**config.mk**
```make
export PLATFORM = ihp-sg13g2
export DESIGN_NAME = frame_minmax
export DESIGN_NICKNAME = d
export VERILOG_FILES = /design/src/rtl/minmax_pkg.sv /design/src/rtl/minmax_cmp.sv /design/src/rtl/frame_minmax.sv
export SDC_FILE = /design/constraint.sdc
export NUM_CORES = 1
export LEC_CHECK = 0
export ABC_AREA = 1
export BUFFER_PORTS_ARGS = -buffer_cell sg13g2_buf_2
export CAP_MARGIN = 30
export CORE_AREA = 18 18 81 84
export DETAILED_ROUTE_END_ITERATION = 16
export DIE_AREA = 0 0 99 102
export PLACE_DENSITY_LB_ADDON = 0.08
export RECOVER_POWER = 50
export SLEW_MARGIN = 5
export SYNTH_ARGS = -nofsm -noshare
export SYNTH_HDL_FRONTEND = slang
export SYNTH_SLANG_ARGS = --single-unit
```
**constraint.sdc**
```tcl
create_clock -name clk -period 1.1 [get_ports clk]
set_input_delay 0.055 -clock clk [delete_from_list [all_inputs] [get_ports clk]]
set_output_delay 0.055 -clock clk [all_outputs]
set_load 0.005 [all_outputs]
```
**src/rtl/minmax_pkg.sv**
```systemverilog
`default_nettype none
// ============================================================================
// Module   : minmax_pkg
// Purpose  : Shared definitions for the frame_minmax statistics stage:
//            FSM state encoding and default datapath widths.
// Revision : 1.0 - initial release
// ============================================================================
package minmax_pkg;

  // Default sample width and per-frame beat counter width.
  localparam int DEF_W     = 4;
  localparam int DEF_CNT_W = 8;

  // Frame FSM states.
  typedef enum logic [1:0] {
    ST_IDLE  = 2'd0,  // waiting for the first beat of a frame
    ST_ACCUM = 2'd1,  // inside a frame, accumulating extremes
    ST_HOLD  = 2'd2   // result presented, waiting for the consumer
  } state_t;

endpackage : minmax_pkg
`default_nettype wire

```
**src/rtl/minmax_cmp.sv**
```systemverilog
`default_nettype none
// ============================================================================
// Module   : minmax_cmp
// Purpose  : Purely combinational unsigned max/min of two samples.
// Ports    : a, b [W-1:0] - operands (unsigned)
//            max  [W-1:0] - larger of a and b
//            min  [W-1:0] - smaller of a and b
// Revision : 1.0 - initial release
// ============================================================================
module minmax_cmp #(
  parameter int W = 4
) (
  input  logic [W-1:0] a,
  input  logic [W-1:0] b,
  output logic [W-1:0] max,
  output logic [W-1:0] min
);

  assign max = (a > b) ? a : b;
  assign min = (a < b) ? a : b;

endmodule : minmax_cmp
`default_nettype wire

```
**src/rtl/frame_minmax.sv**
```systemverilog
`default_nettype none
// ============================================================================
// Module   : frame_minmax
// Purpose  : Streaming per-frame maximum/minimum. Consumes a valid/ready
//            stream of unsigned W-bit samples delimited by s_last and emits
//            one result beat per frame on a valid/ready output.
// Ports    : clk, rst_n          - clock, asynchronous active-low reset
//            s_valid/s_ready     - input handshake
//            s_data [W-1:0]      - input sample
//            s_last              - final sample of a frame
//            m_valid/m_ready     - result handshake
//            m_max/m_min [W-1:0] - frame extremes
//            m_count [CNT_W-1:0] - beats in frame (FRAME_MINMAX_COUNT_EN only)
// Config   : FRAME_MINMAX_COUNT_EN - adds the saturating beat counter and
//            the m_count port.
// Revision : 1.0 - initial release
// ============================================================================
module frame_minmax
  import minmax_pkg::*;
#(
  parameter int W     = DEF_W,
  parameter int CNT_W = DEF_CNT_W
) (
  input  logic             clk,
  input  logic             rst_n,
  input  logic             s_valid,
  output logic             s_ready,
  input  logic [W-1:0]     s_data,
  input  logic             s_last,
  output logic             m_valid,
  input  logic             m_ready,
  output logic [W-1:0]     m_max,
`ifdef FRAME_MINMAX_COUNT_EN
  output logic [CNT_W-1:0] m_count,
`endif
  output logic [W-1:0]     m_min
);

  state_t         state_q,   state_d;
  logic [W-1:0]   acc_max_q, acc_max_d;
  logic [W-1:0]   acc_min_q, acc_min_d;
  logic [W-1:0]   m_max_q,   m_max_d;
  logic [W-1:0]   m_min_q,   m_min_d;
  logic           m_valid_q, m_valid_d;

  logic [W-1:0]   cmp_a_max;
  logic [W-1:0]   cmp_a_min;
  logic [W-1:0]   cmp_max;
  logic [W-1:0]   cmp_min;
  logic           beat_acc;
  logic           first_beat;

  // Ready depends only on the state register: no path from s_valid/m_ready.
  assign s_ready    = (state_q != ST_HOLD);
  assign beat_acc   = s_valid && s_ready;
  assign first_beat = (state_q == ST_IDLE);

  // On the first beat of a frame the accumulators hold stale data, so the
  // comparator sees the sample on both inputs and returns it as max and min.
  assign cmp_a_max = first_beat ? s_data : acc_max_q;
  assign cmp_a_min = first_beat ? s_data : acc_min_q;

  // The max and min accumulators diverge after the first beat, so each
  // path needs its own comparator operand; the unused half of each
  // instance is left to synthesis to trim.
  logic [W-1:0] unused_min_of_max;
  logic [W-1:0] unused_max_of_min;

  minmax_cmp #(.W(W)) u_cmp_max (
    .a   (cmp_a_max),
    .b   (s_data),
    .max (cmp_max),
    .min (unused_min_of_max)
  );

  minmax_cmp #(.W(W)) u_cmp_min (
    .a   (cmp_a_min),
    .b   (s_data),
    .max (unused_max_of_min),
    .min (cmp_min)
  );

  // --------------------------------------------------------------------------
  // Next-state / datapath
  // --------------------------------------------------------------------------
  always_comb begin
    state_d   = state_q;
    acc_max_d = acc_max_q;
    acc_min_d = acc_min_q;
    m_max_d   = m_max_q;
    m_min_d   = m_min_q;
    m_valid_d = m_valid_q;

    unique case (state_q)
      ST_IDLE, ST_ACCUM: begin
        if (beat_acc) begin
          acc_max_d = cmp_max;
          acc_min_d = cmp_min;
          if (s_last) begin
            m_max_d   = cmp_max;
            m_min_d   = cmp_min;
            m_valid_d = 1'b1;
            state_d   = ST_HOLD;
          end else begin
            state_d   = ST_ACCUM;
          end
        end
      end
      ST_HOLD: begin
        if (m_ready) begin
          m_valid_d = 1'b0;
          state_d   = ST_IDLE;
        end
      end
      default: begin
        m_valid_d = 1'b0;
        state_d   = ST_IDLE;
      end
    endcase
  end

  always_ff @(posedge clk or negedge rst_n) begin
    if (!rst_n) begin
      state_q   <= ST_IDLE;
      acc_max_q <= '0;
      acc_min_q <= '0;
      m_max_q   <= '0;
      m_min_q   <= '0;
      m_valid_q <= 1'b0;
    end else begin
      state_q   <= state_d;
      acc_max_q <= acc_max_d;
      acc_min_q <= acc_min_d;
      m_max_q   <= m_max_d;
      m_min_q   <= m_min_d;
      m_valid_q <= m_valid_d;
    end
  end

  assign m_valid = m_valid_q;
  assign m_max   = m_max_q;
  assign m_min   = m_min_q;

`ifdef FRAME_MINMAX_COUNT_EN
  // --------------------------------------------------------------------------
  // Saturating beat counter, latched alongside the extremes
  // --------------------------------------------------------------------------
  localparam logic [CNT_W-1:0] CNT_MAX = {CNT_W{1'b1}};

  logic [CNT_W-1:0] cnt_q,     cnt_d;
  logic [CNT_W-1:0] m_count_q, m_count_d;
  logic [CNT_W-1:0] cnt_next;

  // First beat restarts at 1; later beats climb and stick at the maximum.
  assign cnt_next = first_beat          ? CNT_W'(1)
                  : (cnt_q == CNT_MAX)  ? cnt_q
                  :                       cnt_q + CNT_W'(1);

  always_comb begin
    cnt_d     = cnt_q;
    m_count_d = m_count_q;
    if (beat_acc) begin
      cnt_d = cnt_next;
      if (s_last) begin
        m_count_d = cnt_next;
      end
    end
  end

  always_ff @(posedge clk or negedge rst_n) begin
    if (!rst_n) begin
      cnt_q     <= '0;
      m_count_q <= '0;
    end else begin
      cnt_q     <= cnt_d;
      m_count_q <= m_count_d;
    end
  end

  assign m_count = m_count_q;
`endif

endmodule : frame_minmax
`default_nettype wire

```
**ihp-sg13g2_excerpts/config.mk**
```make
# From ihp-sg13g2/config.mk (excerpt)
# A value set with ?= is a default, which the design's own settings replace.
export DONT_USE_CELLS += \
sg13g2_lgcp_1 \
sg13g2_sighold \
sg13g2_slgcp_1 \
sg13g2_dfrbp_2
export MIN_ROUTING_LAYER    ?= Metal2
export MAX_ROUTING_LAYER    ?= Metal5
```
**ihp-sg13g2_excerpts/tech.lef**
```lef
# From ihp-sg13g2/lef/sg13g2_tech.lef (excerpt)
LAYER Metal2
  TYPE ROUTING ;
  DIRECTION VERTICAL ;
  PITCH 0.48 ;
  WIDTH 0.20 ;
END Metal2
LAYER Metal3
  TYPE ROUTING ;
  DIRECTION HORIZONTAL ;
  PITCH 0.42 ;
  WIDTH 0.20 ;
END Metal3
LAYER Metal4
  TYPE ROUTING ;
  DIRECTION VERTICAL ;
  PITCH 0.48 ;
  WIDTH 0.20 ;
END Metal4
LAYER Metal5
  TYPE ROUTING ;
  DIRECTION HORIZONTAL ;
  PITCH 0.42 ;
  WIDTH 0.20 ;
END Metal5
# From ihp-sg13g2/lef/sg13g2_stdcell.lef (excerpt)
SITE CoreSite
  CLASS CORE ;
  SIZE 0.48 BY 3.78 ;
END CoreSite
```
**ihp-sg13g2_excerpts/setRC.tcl**
```tcl
# From ihp-sg13g2/setRC.tcl (excerpt)
# kohm/um and pF/um, for estimates until the routed wires are extracted.
set_layer_rc -layer Metal2 -resistance 2.53519E-03 -capacitance 1.69121E-04
set_layer_rc -layer Metal3 -resistance 1.54329E-03 -capacitance 1.82832E-04
set_layer_rc -layer Metal4 -resistance 6.31424E-04 -capacitance 1.66454E-04
set_layer_rc -layer Metal5 -resistance 6.84051E-04 -capacitance 8.57431E-05
set_wire_rc -signal -resistance 2.07259E-03 -capacitance 1.73072E-04
set_wire_rc -clock -resistance 2.48603E-03 -capacitance 1.44812E-04
```
**ihp-sg13g2_excerpts/cells.lib**
```liberty
/* Parts of the Liberty data used for synthesis and timing (excerpt, values as in the source). It
   holds, for a selection of cell families, the type with the most instances after synthesis (run
   1). It also covers part of the worst setup path after layout (run 1). Some of that path's arcs
   have their delay table, with only the index points near the path's slews and loads. Of an arc's
   conditions, only those that set its delay on the path are kept. The other tables are samples, cut
   to their first index points. Other cells, attributes and tables are omitted. */
/* ihp-sg13g2/lib/sg13g2_stdcell_typ_1p20V_25C.lib */
library (sg13g2_stdcell_typ_1p20V_25C) {
  delay_model : table_lookup;
  capacitive_load_unit (1,pf);
  leakage_power_unit : "1pW";
  time_unit : "1ns";
  voltage_unit : "1V";
  nom_temperature : 25;
  nom_voltage : 1.2;
  operating_conditions (sg13g2_stdcell_typ_1p20V_25C) {
    process : 1;
    temperature : 25;
    voltage : 1.2;
  }
  lu_table_template (TIMING_DELAY_7x7ds1) {
    variable_1 : input_net_transition;
    variable_2 : total_output_net_capacitance;
  }
  power_lut_template (passive_POWER_7x1ds1) {
    variable_1 : input_transition_time;
  }
  cell (sg13g2_a21oi_1) {
    area : 9.072;
    pin (Y) {
      direction : "output";
      function : "!((A1*A2)+B1)";
      timing () {
        related_pin : "B1";
        timing_sense : negative_unate;
        timing_type : combinational;
        when : "(A1 * !A2)";
        cell_rise (TIMING_DELAY_7x7ds1) {
          index_1 ("0.0186, 0.0966, 0.174");
          index_2 ("0.001, 0.0234, 0.039");
          values ( \
            "0.0442518, 0.177882, 0.26846", \
            "0.0714742, 0.213119, 0.303945", \
            "0.0880628, 0.246723, 0.338496" \
          );
        }
      }
    }
    pin (A1) {
      direction : "input";
      capacitance : 0.00301392;
    }
    pin (A2) {
      direction : "input";
      capacitance : 0.00304949;
    }
    pin (B1) {
      direction : "input";
      capacitance : 0.00287829;
    }
  }
  cell (sg13g2_dfrbpq_1) {
    area : 48.9888;
    cell_leakage_power : 510.516;
    pin (Q) {
      direction : "output";
      function : "IQ";
      timing () {
        related_pin : "CLK";
        timing_sense : non_unate;
        timing_type : rising_edge;
        cell_rise (TIMING_DELAY_7x7ds1) {
          index_1 ("0.0186, 0.0966");
          index_2 ("0.001, 0.0234, 0.039, 0.0648");
          values ( \
            "0.156312, 0.221556, 0.264872, 0.336742", \
            "0.193883, 0.259702, 0.303134, 0.374646" \
          );
        }
      }
    }
    pin (CLK) {
      direction : "input";
      capacitance : 0.00276968;
      internal_power () {
        rise_power (passive_POWER_7x1ds1) {
          index_1 ("0.0186, 0.0966");
          values ( \
            "0.0110468, 0.0106605" \
          );
        }
      }
    }
    pin (D) {
      direction : "input";
      capacitance : 0.00141962;
    }
    pin (RESET_B) {
      direction : "input";
      capacitance : 0.00508666;
    }
    ff (IQ,IQN) {
      clear : "RESET_B'";
      clocked_on : "CLK";
      next_state : "D";
    }
  }
  cell (sg13g2_inv_1) {
    area : 5.4432;
    cell_leakage_power : 63.0032;
    pin (Y) {
      direction : "output";
      function : "!(A)";
    }
    pin (A) {
      direction : "input";
      capacitance : 0.00286745;
    }
  }
  cell (sg13g2_nand2_1) {
    area : 7.2576;
    cell_leakage_power : 81.2456;
    pin (Y) {
      direction : "output";
      function : "!(A*B)";
      timing () {
        related_pin : "A";
        timing_sense : negative_unate;
        timing_type : combinational;
        cell_rise (TIMING_DELAY_7x7ds1) {
          index_1 ("0.0186, 0.0966, 0.174");
          index_2 ("0.001, 0.0234");
          values ( \
            "0.022718, 0.0868603", \
            "0.0437056, 0.129513", \
            "0.0541793, 0.163308" \
          );
        }
      }
      timing () {
        related_pin : "B";
        timing_sense : negative_unate;
        timing_type : combinational;
        cell_fall (TIMING_DELAY_7x7ds1) {
          index_1 ("0.174, 0.3294, 0.6408");
          index_2 ("0.001, 0.0234");
          values ( \
            "0.0739712, 0.196359", \
            "0.0923331, 0.247586", \
            "0.116725, 0.327295" \
          );
        }
      }
    }
    pin (A) {
      direction : "input";
      capacitance : 0.00288593;
    }
    pin (B) {
      direction : "input";
      capacitance : 0.00297812;
    }
  }
  cell (sg13g2_nand3_1) {
    area : 9.072;
    pin (Y) {
      direction : "output";
      function : "!(A*B*C)";
      timing () {
        related_pin : "A";
        timing_sense : negative_unate;
        timing_type : combinational;
        cell_fall (TIMING_DELAY_7x7ds1) {
          index_1 ("0.0186, 0.0966");
          index_2 ("0.001, 0.0234, 0.039");
          values ( \
            "0.0439296, 0.180243, 0.273306", \
            "0.0694206, 0.217081, 0.310674" \
          );
        }
      }
    }
    pin (A) {
      direction : "input";
      capacitance : 0.00287977;
    }
    pin (B) {
      direction : "input";
      capacitance : 0.00300949;
    }
    pin (C) {
      direction : "input";
      capacitance : 0.00297917;
    }
  }
  cell (sg13g2_nor2_1) {
    area : 7.2576;
    cell_leakage_power : 82.9235;
    pin (Y) {
      direction : "output";
      function : "!(A+B)";
      timing () {
        related_pin : "B";
        timing_sense : negative_unate;
        timing_type : combinational;
        cell_fall (TIMING_DELAY_7x7ds1) {
          index_1 ("0.0966, 0.174, 0.3294");
          index_2 ("0.001, 0.0234, 0.039");
          values ( \
            "0.0431965, 0.119781, 0.157191", \
            "0.0545436, 0.154157, 0.198188", \
            "0.0688692, 0.205559, 0.262306" \
          );
        }
      }
    }
    pin (A) {
      direction : "input";
      capacitance : 0.00304068;
    }
    pin (B) {
      direction : "input";
      capacitance : 0.00291906;
    }
  }
}
```
After elaboration in Yosys (flattened, before gate mapping)
Cells that the tools add are included.

operators by class
  mux-type cells = 12
  reduce and logical (&&, ||, !) cells = 7
  equality and inequality tests = 6
  $lt $le $gt $ge = 2

operator list
  cell                  number
  $mux W4               4
  $ne A2 B2 Y1 const B  4
  $mux W2               3
  $reduce_and A3 Y1     2
  $gt A4 B4 Y1          1
  $lt A4 B4 Y1          1
  $pmux W2 S2           1
  $reduce_and A2 Y1     2
  $mux W1               3
  $eq A2 B1 Y1 const B  1
  $eq A2 B2 Y1 const B  1
  $logic_not A2 Y1      1
  $pmux W1 S2           1
  $reduce_or A2 Y1      1
  $logic_and A1 B1 Y1   1

storage, ports and cells
  bits of input ports = 9
  flip-flop bits (word level) = 19

Depth between registers and ports, before layout
Gate-level depths: netlist (run 1).

  depth in word-level cells = 4
  mapped depth = 9

Hierarchy
Synthesis (run 1) repeated with hierarchy kept, for this count alone.

second synthesis, totals
  cell total of the unflattened synthesis = 177
  area total of the unflattened synthesis = 2266.2 µm²

by module, submodules not included
  module        instances  cells an instance  area an instance (µm²)
  frame_minmax  1          97                 1529.5
  minmax_cmp    2          40                 368.3

Worst setup path after synthesis (run 1)
Ideal clock, no wire load.

  kind = reg-to-reg
  from = register state_q[1]
  to = register m_max_q[0], in the netlist m_max[0]
  path slack = 0.319 ns
  path buffers = 0
  setup time = 0.117 ns
  arrival time = 0.664 ns
  clock period less this slack = 0.781 ns
  required time = 0.983 ns
  stages on the path, launching flop included = 7
  cells stage by stage = dfrbpq_1 -> nor2_1 -> a21oi_1 -> nand2_1 -> nand2_1 -> nand3_1 -> nand2_1

on the way
  longest elaborated chain between the ends = 4
  elaborated cells between the ends (all ways) = 9

RTL lines
  what                      line                                    text
  start: declaration        frame_minmax.sv:39                      state_t state_q, state_d;
  start signal: assignment  frame_minmax.sv:131                     state_q <= state_d;
  $logic_not A2 Y1          frame_minmax.sv:56, frame_minmax.sv:94
  $mux W4                   frame_minmax.sv:60                      assign cmp_a_max = first_beat ? s_data : acc_max_q;
  $gt A4 B4 Y1              minmax_cmp.sv:19                        assign max = (a > b) ? a : b;
  $mux W4                   minmax_cmp.sv:19
  end signal: assignment    frame_minmax.sv:134                     m_max_q <= m_max_d;
  end: declaration          frame_minmax.sv:42                      logic [W-1:0] m_max_q, m_max_d;

Several ways; a longest one is shown, not always the timed one.
A chain may end at the register's enable or synchronous reset.

Worst setup path after layout (run 1)
  from = register state_q[1]
  to = register m_min_q[1], in the netlist m_min[1]

on the way
  longest elaborated chain between the ends = 4
  elaborated cells between the ends (all ways) = 9

RTL lines
  what                    line                                    text
  $logic_not A2 Y1        frame_minmax.sv:56, frame_minmax.sv:94
  $mux W4                 frame_minmax.sv:61                      assign cmp_a_min = first_beat ? s_data : acc_min_q;
  $lt A4 B4 Y1            minmax_cmp.sv:20                        assign min = (a < b) ? a : b;
  $mux W4                 minmax_cmp.sv:20
  end signal: assignment  frame_minmax.sv:135                     m_min_q <= m_min_d;
  end: declaration        frame_minmax.sv:43                      logic [W-1:0] m_min_q, m_min_d;

Several ways; a longest one is shown, not always the timed one.

The excerpt's cells in the synthesized netlist (run 1)
cells by type
  library cell     number  total area (µm²)
  nand2_1          42      304.8
  dfrbpq_1         19      930.8
  nand3_1          19      172.4
  inv_1            11      59.9
  nor2_1           10      72.6
  a21oi_1          6       54.4
  other types (9)  18      185.0
  all cells        125     1779.9

Slew, load and delay along the final worst setup path (run 1)
With extracted wires. A load is pins plus wire; the timer also models wire resistance, so a delay can differ from the table's value at that load.

start of the path
  kind = reg-to-reg
  clock arrival at the launching flip-flop = 0.1873 ns

arcs
  library cell  arc       edges         input wire delay (ns)  input slew (ns)  fanout  load capacitance (pF)  arc delay (ns)  arrival at the output (ns)
  dfrbpq_1      CLK -> Q  rise -> rise  0.0000                 0.0569           5       0.0308                 0.2607          0.4480
  nor2_1        B -> Y    rise -> fall  0.0005                 0.1306           3       0.0110                 0.0870          0.5355
  a21oi_1       B1 -> Y   fall -> rise  0.0001                 0.0613           4       0.0195                 0.1727          0.7083
  nand2_1       B -> Y    rise -> fall  0.0003                 0.1841           3       0.0122                 0.1375          0.8460
  nand2_1       A -> Y    fall -> rise  0.0001                 0.0975           2       0.0071                 0.0671          0.9132
  nand3_1       A -> Y    rise -> fall  0.0000                 0.0517           1       0.0069                 0.0916          1.0049
  nand2_1       A -> Y    fall -> rise  0.0001                 0.0820           1       0.0036                 0.0491          1.0541

at the end point
  arrival time = 1.0541 ns
  required time = 1.1744 ns
  path slack = 0.1203 ns

==> run_results.csv, run 1 <==
group,metric,value,unit
setup_path,criticalPathCategory,"register to register",
global_routing,grt_max_degree,9,
synthesis,synth-xor-area-share,0,
routing,avgRoutedWirePerCell,20.8,um
cts,numClockSinks,19,
sta,min_period,0.980,ns
synthesis,yosys.area.top_type_share,0.523,
floorplanning,dieHeight,102,um
floorplanning,start_util,0.444,
pwr,power.total,2.37,mW
cts,cts_hold_buf,0,
synthesis,synth_top_area_cell,"dfrbpq_1",
synthesis,syn-num-nets,134,
sta,drv_fanout,0,
synthesis,synth_common_cells,"42 x nand2_1, 19 x dfrbpq_1, 19 x nand3_1",
sta,finClkSkew,0.00438,ns
sta,tightest_slew,0.237,ns
routing,ant_nets,0,
pwr,pwr-share-clk,0.100,
routing,vias,860,
setup_path,ff2ff_path_depth,6,
outcome,status,"finished, final reports clean",
floorplanning,rows,17,
setup_path,arrival,1.05,ns
finish,synthToLayoutAreaGrowth,13.4,%
finish,num-nets-final,164,
synthesis,ys_ff_latch,19,
pwr,powerDensity,1170,mW/mm^2
setup_path,crit_path_end_kind,"register",
routing,wl,3210,um
pwr,intPower,1.72,mW
floorplanning,io_pins,19,
flow_run,drv_cap,0,
floorplanning,n_tap_cell,0,
sta,fin_tns_setup,0,ns
min_path,holdPathStages,3,
synthesis,synth.area.mux_share,0.0102,
finish,fillers,252,
finish,diodes,0,
setup_path,r2r_slack,0.12,ns
synthesis,synth_comb_area_leader,"simple AND/OR/NAND/NOR gates",
synthesis,synth_cells,125,
routing,via_per_inst,5.58,
setup_path,cpPeakStageDelay,0.26,ns
synthesis,synth_compound_area_frac,0.0652,
cts,cts_max_level,2,
floorplanning,die_x,99,um
cts,cts_root_buf,"buf_2",
global_routing,grt_use_total,0.0509,
floorplanning,core,0.00401,sq mm
pwr,comb_power_share,0.277,
floorplanning,die-area,0.0101,sq mm
finish,fin_area,0.00202,sq mm
cts,cts_resized,0,
sta,slew_headroom,0.906,
setup_path,cp_max_fo,5,
routing,wl_metal3,1450,um
cts,postCtsSetupBuffers,0,
synthesis,ys_types,15,
sta,min_period_over_period,0.891,
setup_path,cp-start-kind,"register",
setup_path,worstPathCellList,"nor2_1, a21oi_1, nand2_1, nand2_1, nand3_1, nand2_1",
cts,numCtsBuffers,5,
cts,clock_path_buffers,2,
pwr,p_sw_frac,0.272,
synthesis,ys_top_cells_by_area,"dfrbpq_1 52%, nand2_1 17%, nand3_1 9.7%",
sta,hold_viol,0,
setup_path,cp.depth,6,
global_routing,overflow,0,
synthesis,syn_area,0.00178,sq mm
cts,cts_tree,"done",
pwr,pwr-share-seq,0.623,
synthesis,ys.flop_type,"dfrbpq_1",
cts,clk_pin_slew_worst_paths,0.06,ns
pwr,ir_drop,0.0116,V
setup_path,slowest_stage,"dfrbpq_1",
synthesis,ys_warn_count,1,
synthesis,yosys.area_share.simple,0.338,
placed_design,globalplace.congestion,0.456,
pwr,p_sw,644,uW
synthesis,yosysSeqAreaShare,0.523,
synthesis,avgSynthCellArea,14.2,sq um
routing,drt_iter0_markers,44,
placed_design,port_buffers,18,
setup_path,cp_top_family,"simple AND/OR/NAND/NOR gates",
min_path,min_path_type,"primary input to register",
routing,metal4_length,52,um
routing,drc,0,
routing,firstDrtPassIters,4,
routing,wl_metal2,1710,um
global_routing,grt_pass1_wl,5490,um
cts,clk_latency,0.19,ns
placed_design,hpwl,2620,um
sta,timing.final.max_slew_violations,0,
synthesis,synth.most_common_cell,"nand2_1",
global_routing,antenna_found_initial,0,
sta,hold_ws,0.0843,ns
sta,rsz0062_at_grt,"no",
global_routing,grt_pass1_vias,959,
setup_path,crit_buf_inv,0,
sta,finalSetupViolCount,0,
routing,top_layer_used,"Metal5",
sta,fmax,1020,MHz
setup_path,critical_path_required,1.17,ns
setup_path,path_common_cell,"nand2_1",
placed_design,dpl-instance-area,0.00198,sq mm
finish,drive_above_1_share,0.169,
pwr,leakage,130,nW
[power groups by stage]
stage                     Sequential (mW)  Combinational (mW)  Clock (mW)
after detailed placement             1.50               0.681           0
final                                1.47               0.657       0.236
after floorplan                      1.47               0.431           0
after CTS                            1.48               0.687       0.248
after global routing                 1.50               0.781       0.286
after global placement               1.49               0.675           0
[path summary, 6_finish.rpt]
kind,startpoint,endpoint
setup / recovery,state_q[1],m_min[1]
min in group asynchronous,rst_n,m_max[2]
hold / removal,s_valid,state_q[0]
max in group asynchronous,rst_n,acc_min_q[3]
hold reg to reg,m_min[2],m_min[2]
setup reg to reg,state_q[1],m_min[1]
[worst min-delay path, cell delays in order]
cell	delay, ns
buf_2	0.07
o21ai_1	0.09
nor2_1	0.03
[final cells by class]
class                      instances  area [sq um]  share of cell area
inverter                          16           103              0.0513
multi-input combinational         89           737               0.365
clock buffer                       5          45.4              0.0225
clock inverter                     1          5.44             0.00270
sequential                        19           931               0.461
timing repair buffer              24           196              0.0971
[registers in the layout, summed over array words and instances (netlist names)]
signal / cells
state_q: 2
m_max: 4
m_min: 4
acc_max_q: 4
acc_min_q: 4
m_valid: 1
[cells in the final DEF, fill, tap and decap left out, drive strengths merged]
cell,synthesis,routed
a22oi,2,2
o21ai,3,3
dfrbpq,19,19
inv,16,17
a21oi,6,6
nand2b,1,1
nand3,19,19
buf,1,29
nor2,10,10
a21o,1,1
nand2,46,46
mux2,1,1
[routing by layer]
layer   up-vias  track usage
Metal4        2            0
Metal2      379        0.125
Metal1      469            -
Metal5        -            0
Metal3       10       0.0829
[stage by stage]
stage	utilization	worst slack, ns	cells
after floorplan	-	0.319	125
after global placement	0.493	0.173	148
after detailed placement	0.493	0.163	148
after CTS	0.506	0.137	154
after global routing	0.503	0.0100	154
final	0.503	0.120	154
[cells by family after synthesis]
kind of cell,after synthesis
buffers and inverters,17
AND/OR/NAND/NOR,76
AO/OA/AOI/OAI,12
flip-flops,19
multiplexers,1
(Power assumes the default switching activity.)
==> run 2, diff against run 1 <==
--- a/config.mk
+++ b/config.mk
@@ -11,6 +11,8 @@
 export CORE_AREA = 18 18 81 84
 export DETAILED_ROUTE_END_ITERATION = 16
 export DIE_AREA = 0 0 99 102
+export HOLD_SLACK_MARGIN = 0.1
+export MAX_ROUTING_LAYER = Metal4
 export PLACE_DENSITY_LB_ADDON = 0.08
 export RECOVER_POWER = 50
 export SLEW_MARGIN = 5
==> run 2 against run 1 <==
Compared with the run above:
- clock-buffer cell count did not move
- routed wire length hardly changed
- die area stayed put
- sequential power about the same
- global-route usage rose by 1.9 points
==> run_results.csv, run 2 (synthesized netlist as in run 1, its figures left out) <==
group,metric,value,unit
sta,fin_ws,0.113,ns
setup_path,cp_max_fo,4,
finish,fillers,259,
setup_path,slowest_stage,"dlygate4sd3_1",
routing,drt_iter0_markers,42,
floorplanning,n_tap_cell,0,
global_routing,grt_use_total,0.0700,
pwr,ir_drop,0.0115,V
sta,min_period,0.987,ns
setup_path,critical_path_required,1.17,ns
flow_run,drv_cap,0,
sta,drv_fanout,0,
sta,slew_headroom,0.911,
global_routing,overflow,0,
finish,fin_cells,157,
routing,vias,853,
floorplanning,die_x,99,um
finish,final_common_cell,"nand2_1",
floorplanning,die-area,0.0101,sq mm
global_routing,grt_pass1_vias,971,
cts,cts_max_level,2,
placed_design,hpwl,2620,um
setup_path,arrival,1.06,ns
min_path,min_path_type,"primary input to register",
sta,rsz0062_at_grt,"no",
global_routing,grt_max_degree,9,
finish,synthToLayoutAreaGrowth,15.6,%
cts,numCtsBuffers,5,
sta,hold_viol,0,
cts,numClockSinks,19,
routing,wl_metal2,1730,um
setup_path,worstPathCellList,"dlygate4sd3_1, buf_2, inv_1, a21oi_1, nand2_1, nand2_1, nand3_1, nand2_1",
global_routing,grt_pass1_wl,5490,um
global_routing,antenna_found_initial,0,
pwr,powerDensity,1150,mW/mm^2
routing,wl_metal3,1430,um
placed_design,port_buffers,18,
placed_design,globalplace.congestion,0.561,
cts,cts_tree,"done",
finish,num-nets-final,167,
cts,clock_path_buffers,2,
placed_design,dp_slack,0.163,ns
routing,via_per_inst,5.43,
floorplanning,io_pins,19,
finish,drive_above_1_share,0.134,
routing,wl,3210,um
sta,finClkSkew,0.0104,ns
finish,final_cell_mix,"42 x nand2_1, 19 x nand3_1, 19 x dfrbpq_1",
cts,clk_pin_slew_worst_paths,0.06,ns
routing,firstDrtPassIters,4,
routing,avgRoutedWirePerCell,20.4,um
sta,finalSetupViolCount,0,
setup_path,criticalPathCategory,"primary input to register",
routing,drc,0,
floorplanning,dieHeight,102,um
sta,tightest_slew,0.223,ns
setup_path,cp-start-kind,"primary input",
setup_path,path_common_cell,"nand2_1",
sta,min_period_over_period,0.897,
setup_path,crit_path_end_kind,"register",
floorplanning,core,0.00401,sq mm
routing,ant_nets,0,
finish,post-route-util,0.513,
sta,fmax,1010,MHz
floorplanning,rows,17,
setup_path,cpPeakStageDelay,0.35,ns
finish,diodes,0,
floorplanning,start_util,0.444,
cts,clk_latency,0.19,ns
routing,metal4_length,43,um
sta,timing.final.max_slew_violations,0,
placed_design,dp_cells,148,
sta,fin_tns_setup,0,ns
pwr,power.total,2.36,mW
cts,cts_root_buf,"buf_2",
pwr,leakage,127,nW
outcome,status,"finished, final reports clean",
## run 2: cell count changes in the layout (fill, tap and decap cells not counted)
cell,change
dlygate4sd3_1,+3
buf_1,+5
buf_2,-5
## run 2: layout make-up
cell class / instances / area, sq um / share of cell area
clock buffer: 5 / 45.4 / 0.0220
clock inverter: 1 / 5.44 / 0.00265
inverter: 16 / 103 / 0.0503
multi-input combinational: 89 / 737 / 0.358
sequential: 19 / 931 / 0.452
timing repair buffer: 27 / 236 / 0.115
## run 2: power by group
group	internal (mW)	switching [mW]
clock	0.0932	0.147
sequential	1.35	0.120
combinational	0.268	0.379
## run 2: worst paths after layout
check,slack [ns],end,from,depth (start not counted)
max in group asynchronous,0.27,acc_min_q[3],rst_n,3
min reg2reg,0.30,m_min[2],m_min[2],2
min in group asynchronous,0.53,m_max[2],rst_n,2
max,0.11,m_min[1],s_data[3],8
min,0.12,state_q[1],m_ready,4
max reg2reg,0.12,m_min[1],state_q[1],6
## run 2: critical path, delay by kind of cell
kind | cells | cell delay (ns)
AOI/OAI and AO/OA | 1 | 0.17
buffers and inverters | 3 | 0.49
and+or+nand+nor | 4 | 0.35
## run 2: metal layers
metal | part of all wire | vias up | GRT usage
Metal4 | 0.013 | 0 | 0
Metal2 | 0.54 | 373 | 0.124
Metal1 | - | 474 | -
Metal3 | 0.45 | 6 | 0.0825
Metal5 | 0 | - | -
## run 2: timing repair
action,4_1_cts,5_1_grt
hold buffers,3,0
resized for setup,0,0
hold endpoints to repair,6,0
setup buffers,0,0
## run 2: per-stage QoR
step | instance area [sq um] | hold WS (ns)
after floorplan | 1780 | 0.152
after global placement | 1980 | 0.267
after detailed placement | 1980 | 0.274
after CTS | 2080 | 0.102
after global routing | 2060 | 0.119
final | 2060 | 0.117
==> run 3, diff against run 2 <==
--- a/config.mk
+++ b/config.mk
@@ -9,6 +9,7 @@
 export BUFFER_PORTS_ARGS = -buffer_cell sg13g2_buf_2
 export CAP_MARGIN = 30
 export CORE_AREA = 18 18 81 84
+export CTS_BUF_LIST = sg13g2_buf_4
 export DETAILED_ROUTE_END_ITERATION = 16
 export DIE_AREA = 0 0 99 102
 export HOLD_SLACK_MARGIN = 0.1
==> run 3 against run 2 <==
Compared with the run above:
- sequential cell count unchanged
- via count decreased by 0.47%
- combinational power about the same
- register-to-register slack about the same
- sequential power about the same
- design area increased by 0.53%
- critical path depth decreased by 2
- clock power increased by 31%
- non-clock buffer count decreased by 1
- highest routed layer unchanged
- setup slack improved by 0.018 ns
- die area unchanged
- total power increased by 3.3%
- largest power group unchanged
==> run_results.csv, run 3 (synthesized netlist as in run 1, its figures left out) <==
group,metric,value,unit
floorplanning,io_pins,19,
finish,diodes,0,
sta,min_period_over_period,0.881,
finish,num-nets-final,166,
finish,fin_cells,156,
floorplanning,start_util,0.444,
setup_path,cp_top_family,"simple AND/OR/NAND/NOR gates",
routing,vias,849,
routing,avgRoutedWirePerCell,20.5,um
setup_path,worstPathCellList,"nor2_1, a21oi_1, nand2_1, nand2_1, nand3_1, nand2_1",
setup_path,arrival,1.03,ns
sta,finClkSkew,0.00425,ns
global_routing,overflow,0,
sta,tightest_slew,0.235,ns
min_path,hold_end,"acc_max_q[3]",
setup_path,path_common_cell,"nand2_1",
sta,fin_tns_setup,0,ns
finish,fin_area,0.00207,sq mm
sta,rsz0062_at_grt,"no",
setup_path,cp-start-kind,"register",
cts,numClockSinks,19,
routing,ant_nets,0,
global_routing,grt_use_total,0.0700,
cts,cts_max_level,2,
global_routing,use_metal2,0.122,
pwr,ir_drop,0.0115,V
global_routing,grt_pass1_wl,5540,um
setup_path,critical_path_required,1.17,ns
floorplanning,core,0.00401,sq mm
setup_path,r2r-start,"state_q[1]",
cts,cts_hold_buf,1,
setup_path,crit_buf_inv,0,
setup_path,cp_max_fo,5,
routing,via_per_inst,5.44,
routing,drc,0,
cts,cts_tree,"done",
floorplanning,dieHeight,102,um
cts,clk_pin_slew_worst_paths,0.04,ns
floorplanning,die_x,99,um
pwr,leakage,128,nW
sta,finalSetupViolCount,0,
placed_design,dpl-instance-area,0.00198,sq mm
placed_design,dp_cells,148,
sta,fmax,1030,MHz
placed_design,globalplace.congestion,0.561,
sta,min_period,0.969,ns
sta,hold_viol,0,
cts,clock_path_buffers,2,
global_routing,use_metal3,0.0840,
routing,firstDrtPassIters,4,
cts,numCtsBuffers,5,
sta,slew_headroom,0.906,
outcome,status,"finished, final reports clean",
cts,postCtsSetupBuffers,0,
sta,hold_ws,0.109,ns
setup_path,criticalPathCategory,"register to register",
min_path,min_path_type,"primary input to register",
routing,wl,3190,um
finish,synthToLayoutAreaGrowth,16.2,%
placed_design,port_buffers,18,
global_routing,antenna_found_initial,0,
routing,drt_iter0_markers,48,
sta,drv_fanout,0,
floorplanning,die-area,0.0101,sq mm
flow_run,drv_cap,0,
global_routing,busiest_layer,"Metal2",
finish,final_common_cell,"nand2_1",
pwr,powerDensity,1180,mW/mm^2
placed_design,hpwl,2620,um
setup_path,cpPeakStageDelay,0.25,ns
setup_path,r2r_end,"m_min[1]",
finish,drive_above_1_share,0.135,
setup_path,cp.depth,6,
setup_path,crit_path_end_kind,"register",
finish,final_cell_mix,"42 x nand2_1, 19 x nand3_1, 19 x dfrbpq_1",
floorplanning,n_tap_cell,0,
cts,cts_resized,0,
setup_path,r2r_slack,0.13,ns
global_routing,grt_pass1_vias,979,
sta,timing.final.max_slew_violations,0,
min_path,holdPathStages,3,
cts,cts_root_buf,"buf_4",
min_path,min_from,"s_data[3]",
setup_path,ff2ff_path_depth,6,
global_routing,gr-usage-metal4,0,
global_routing,grt_max_degree,9,
floorplanning,rows,17,
cts,clk_latency,0.18,ns
setup_path,slowest_stage,"dfrbpq_1",
[run 3: changes by cell type in the layout (fill, tap and decap cells not counted), sizes merged]
| cell | delta |
|---|---|
| dlygate4sd3 | -1 |
[run 3: worst max path at each step]
stage              endpoint  startpoint
6_report           m_min[1]  state_q[1]
5_1_grt        acc_max_q[2]  state_q[1]
4_1_cts            m_min[3]     s_valid
3_5_place_dp       m_min[1]  state_q[1]
3_3_place_gp       m_min[3]  state_q[1]
2_1_floorplan      m_max[0]  state_q[1]
[run 3: worst reg2reg max path: stages (launching register included)]
cell and delay [ns]:
dfrbpq_1 0.25, nor2_1 0.08, a21oi_1 0.17, nand2_1 0.14, nand2_1 0.07, nand3_1 0.09, nand2_1 0.05
[run 3: metrics by stage]
step	worst slack, ns	total power [mW]	utilization
CTS	0.126	2.50	0.517
global placement	0.173	2.16	0.493
finish	0.131	2.44	0.516
detailed placement	0.163	2.18	0.493
floorplan	0.319	1.90	-
global route	0.0186	2.64	0.516
[run 3: metal layers]
layer   wire length [um]  vias up
Metal4                35        0
Metal2              1710      372
Metal5                 0        -
Metal3              1440        4
Metal1                 -      473
[run 3: final cells by class]
class,count,area (sq um)
Multi-Input combinational cell,89,737
Inverter,16,103
Clock inverter,1,5.44
Timing Repair Buffer,26,220
Fill cell,252,1940
Sequential cell,19,931
Clock buffer,5,72.6
[run 3: power breakdown]
group          switching [mW]  internal (mW)  total, mW
Clock                   0.147          0.169      0.316
Sequential              0.121           1.36       1.48
Combinational           0.377          0.266      0.644
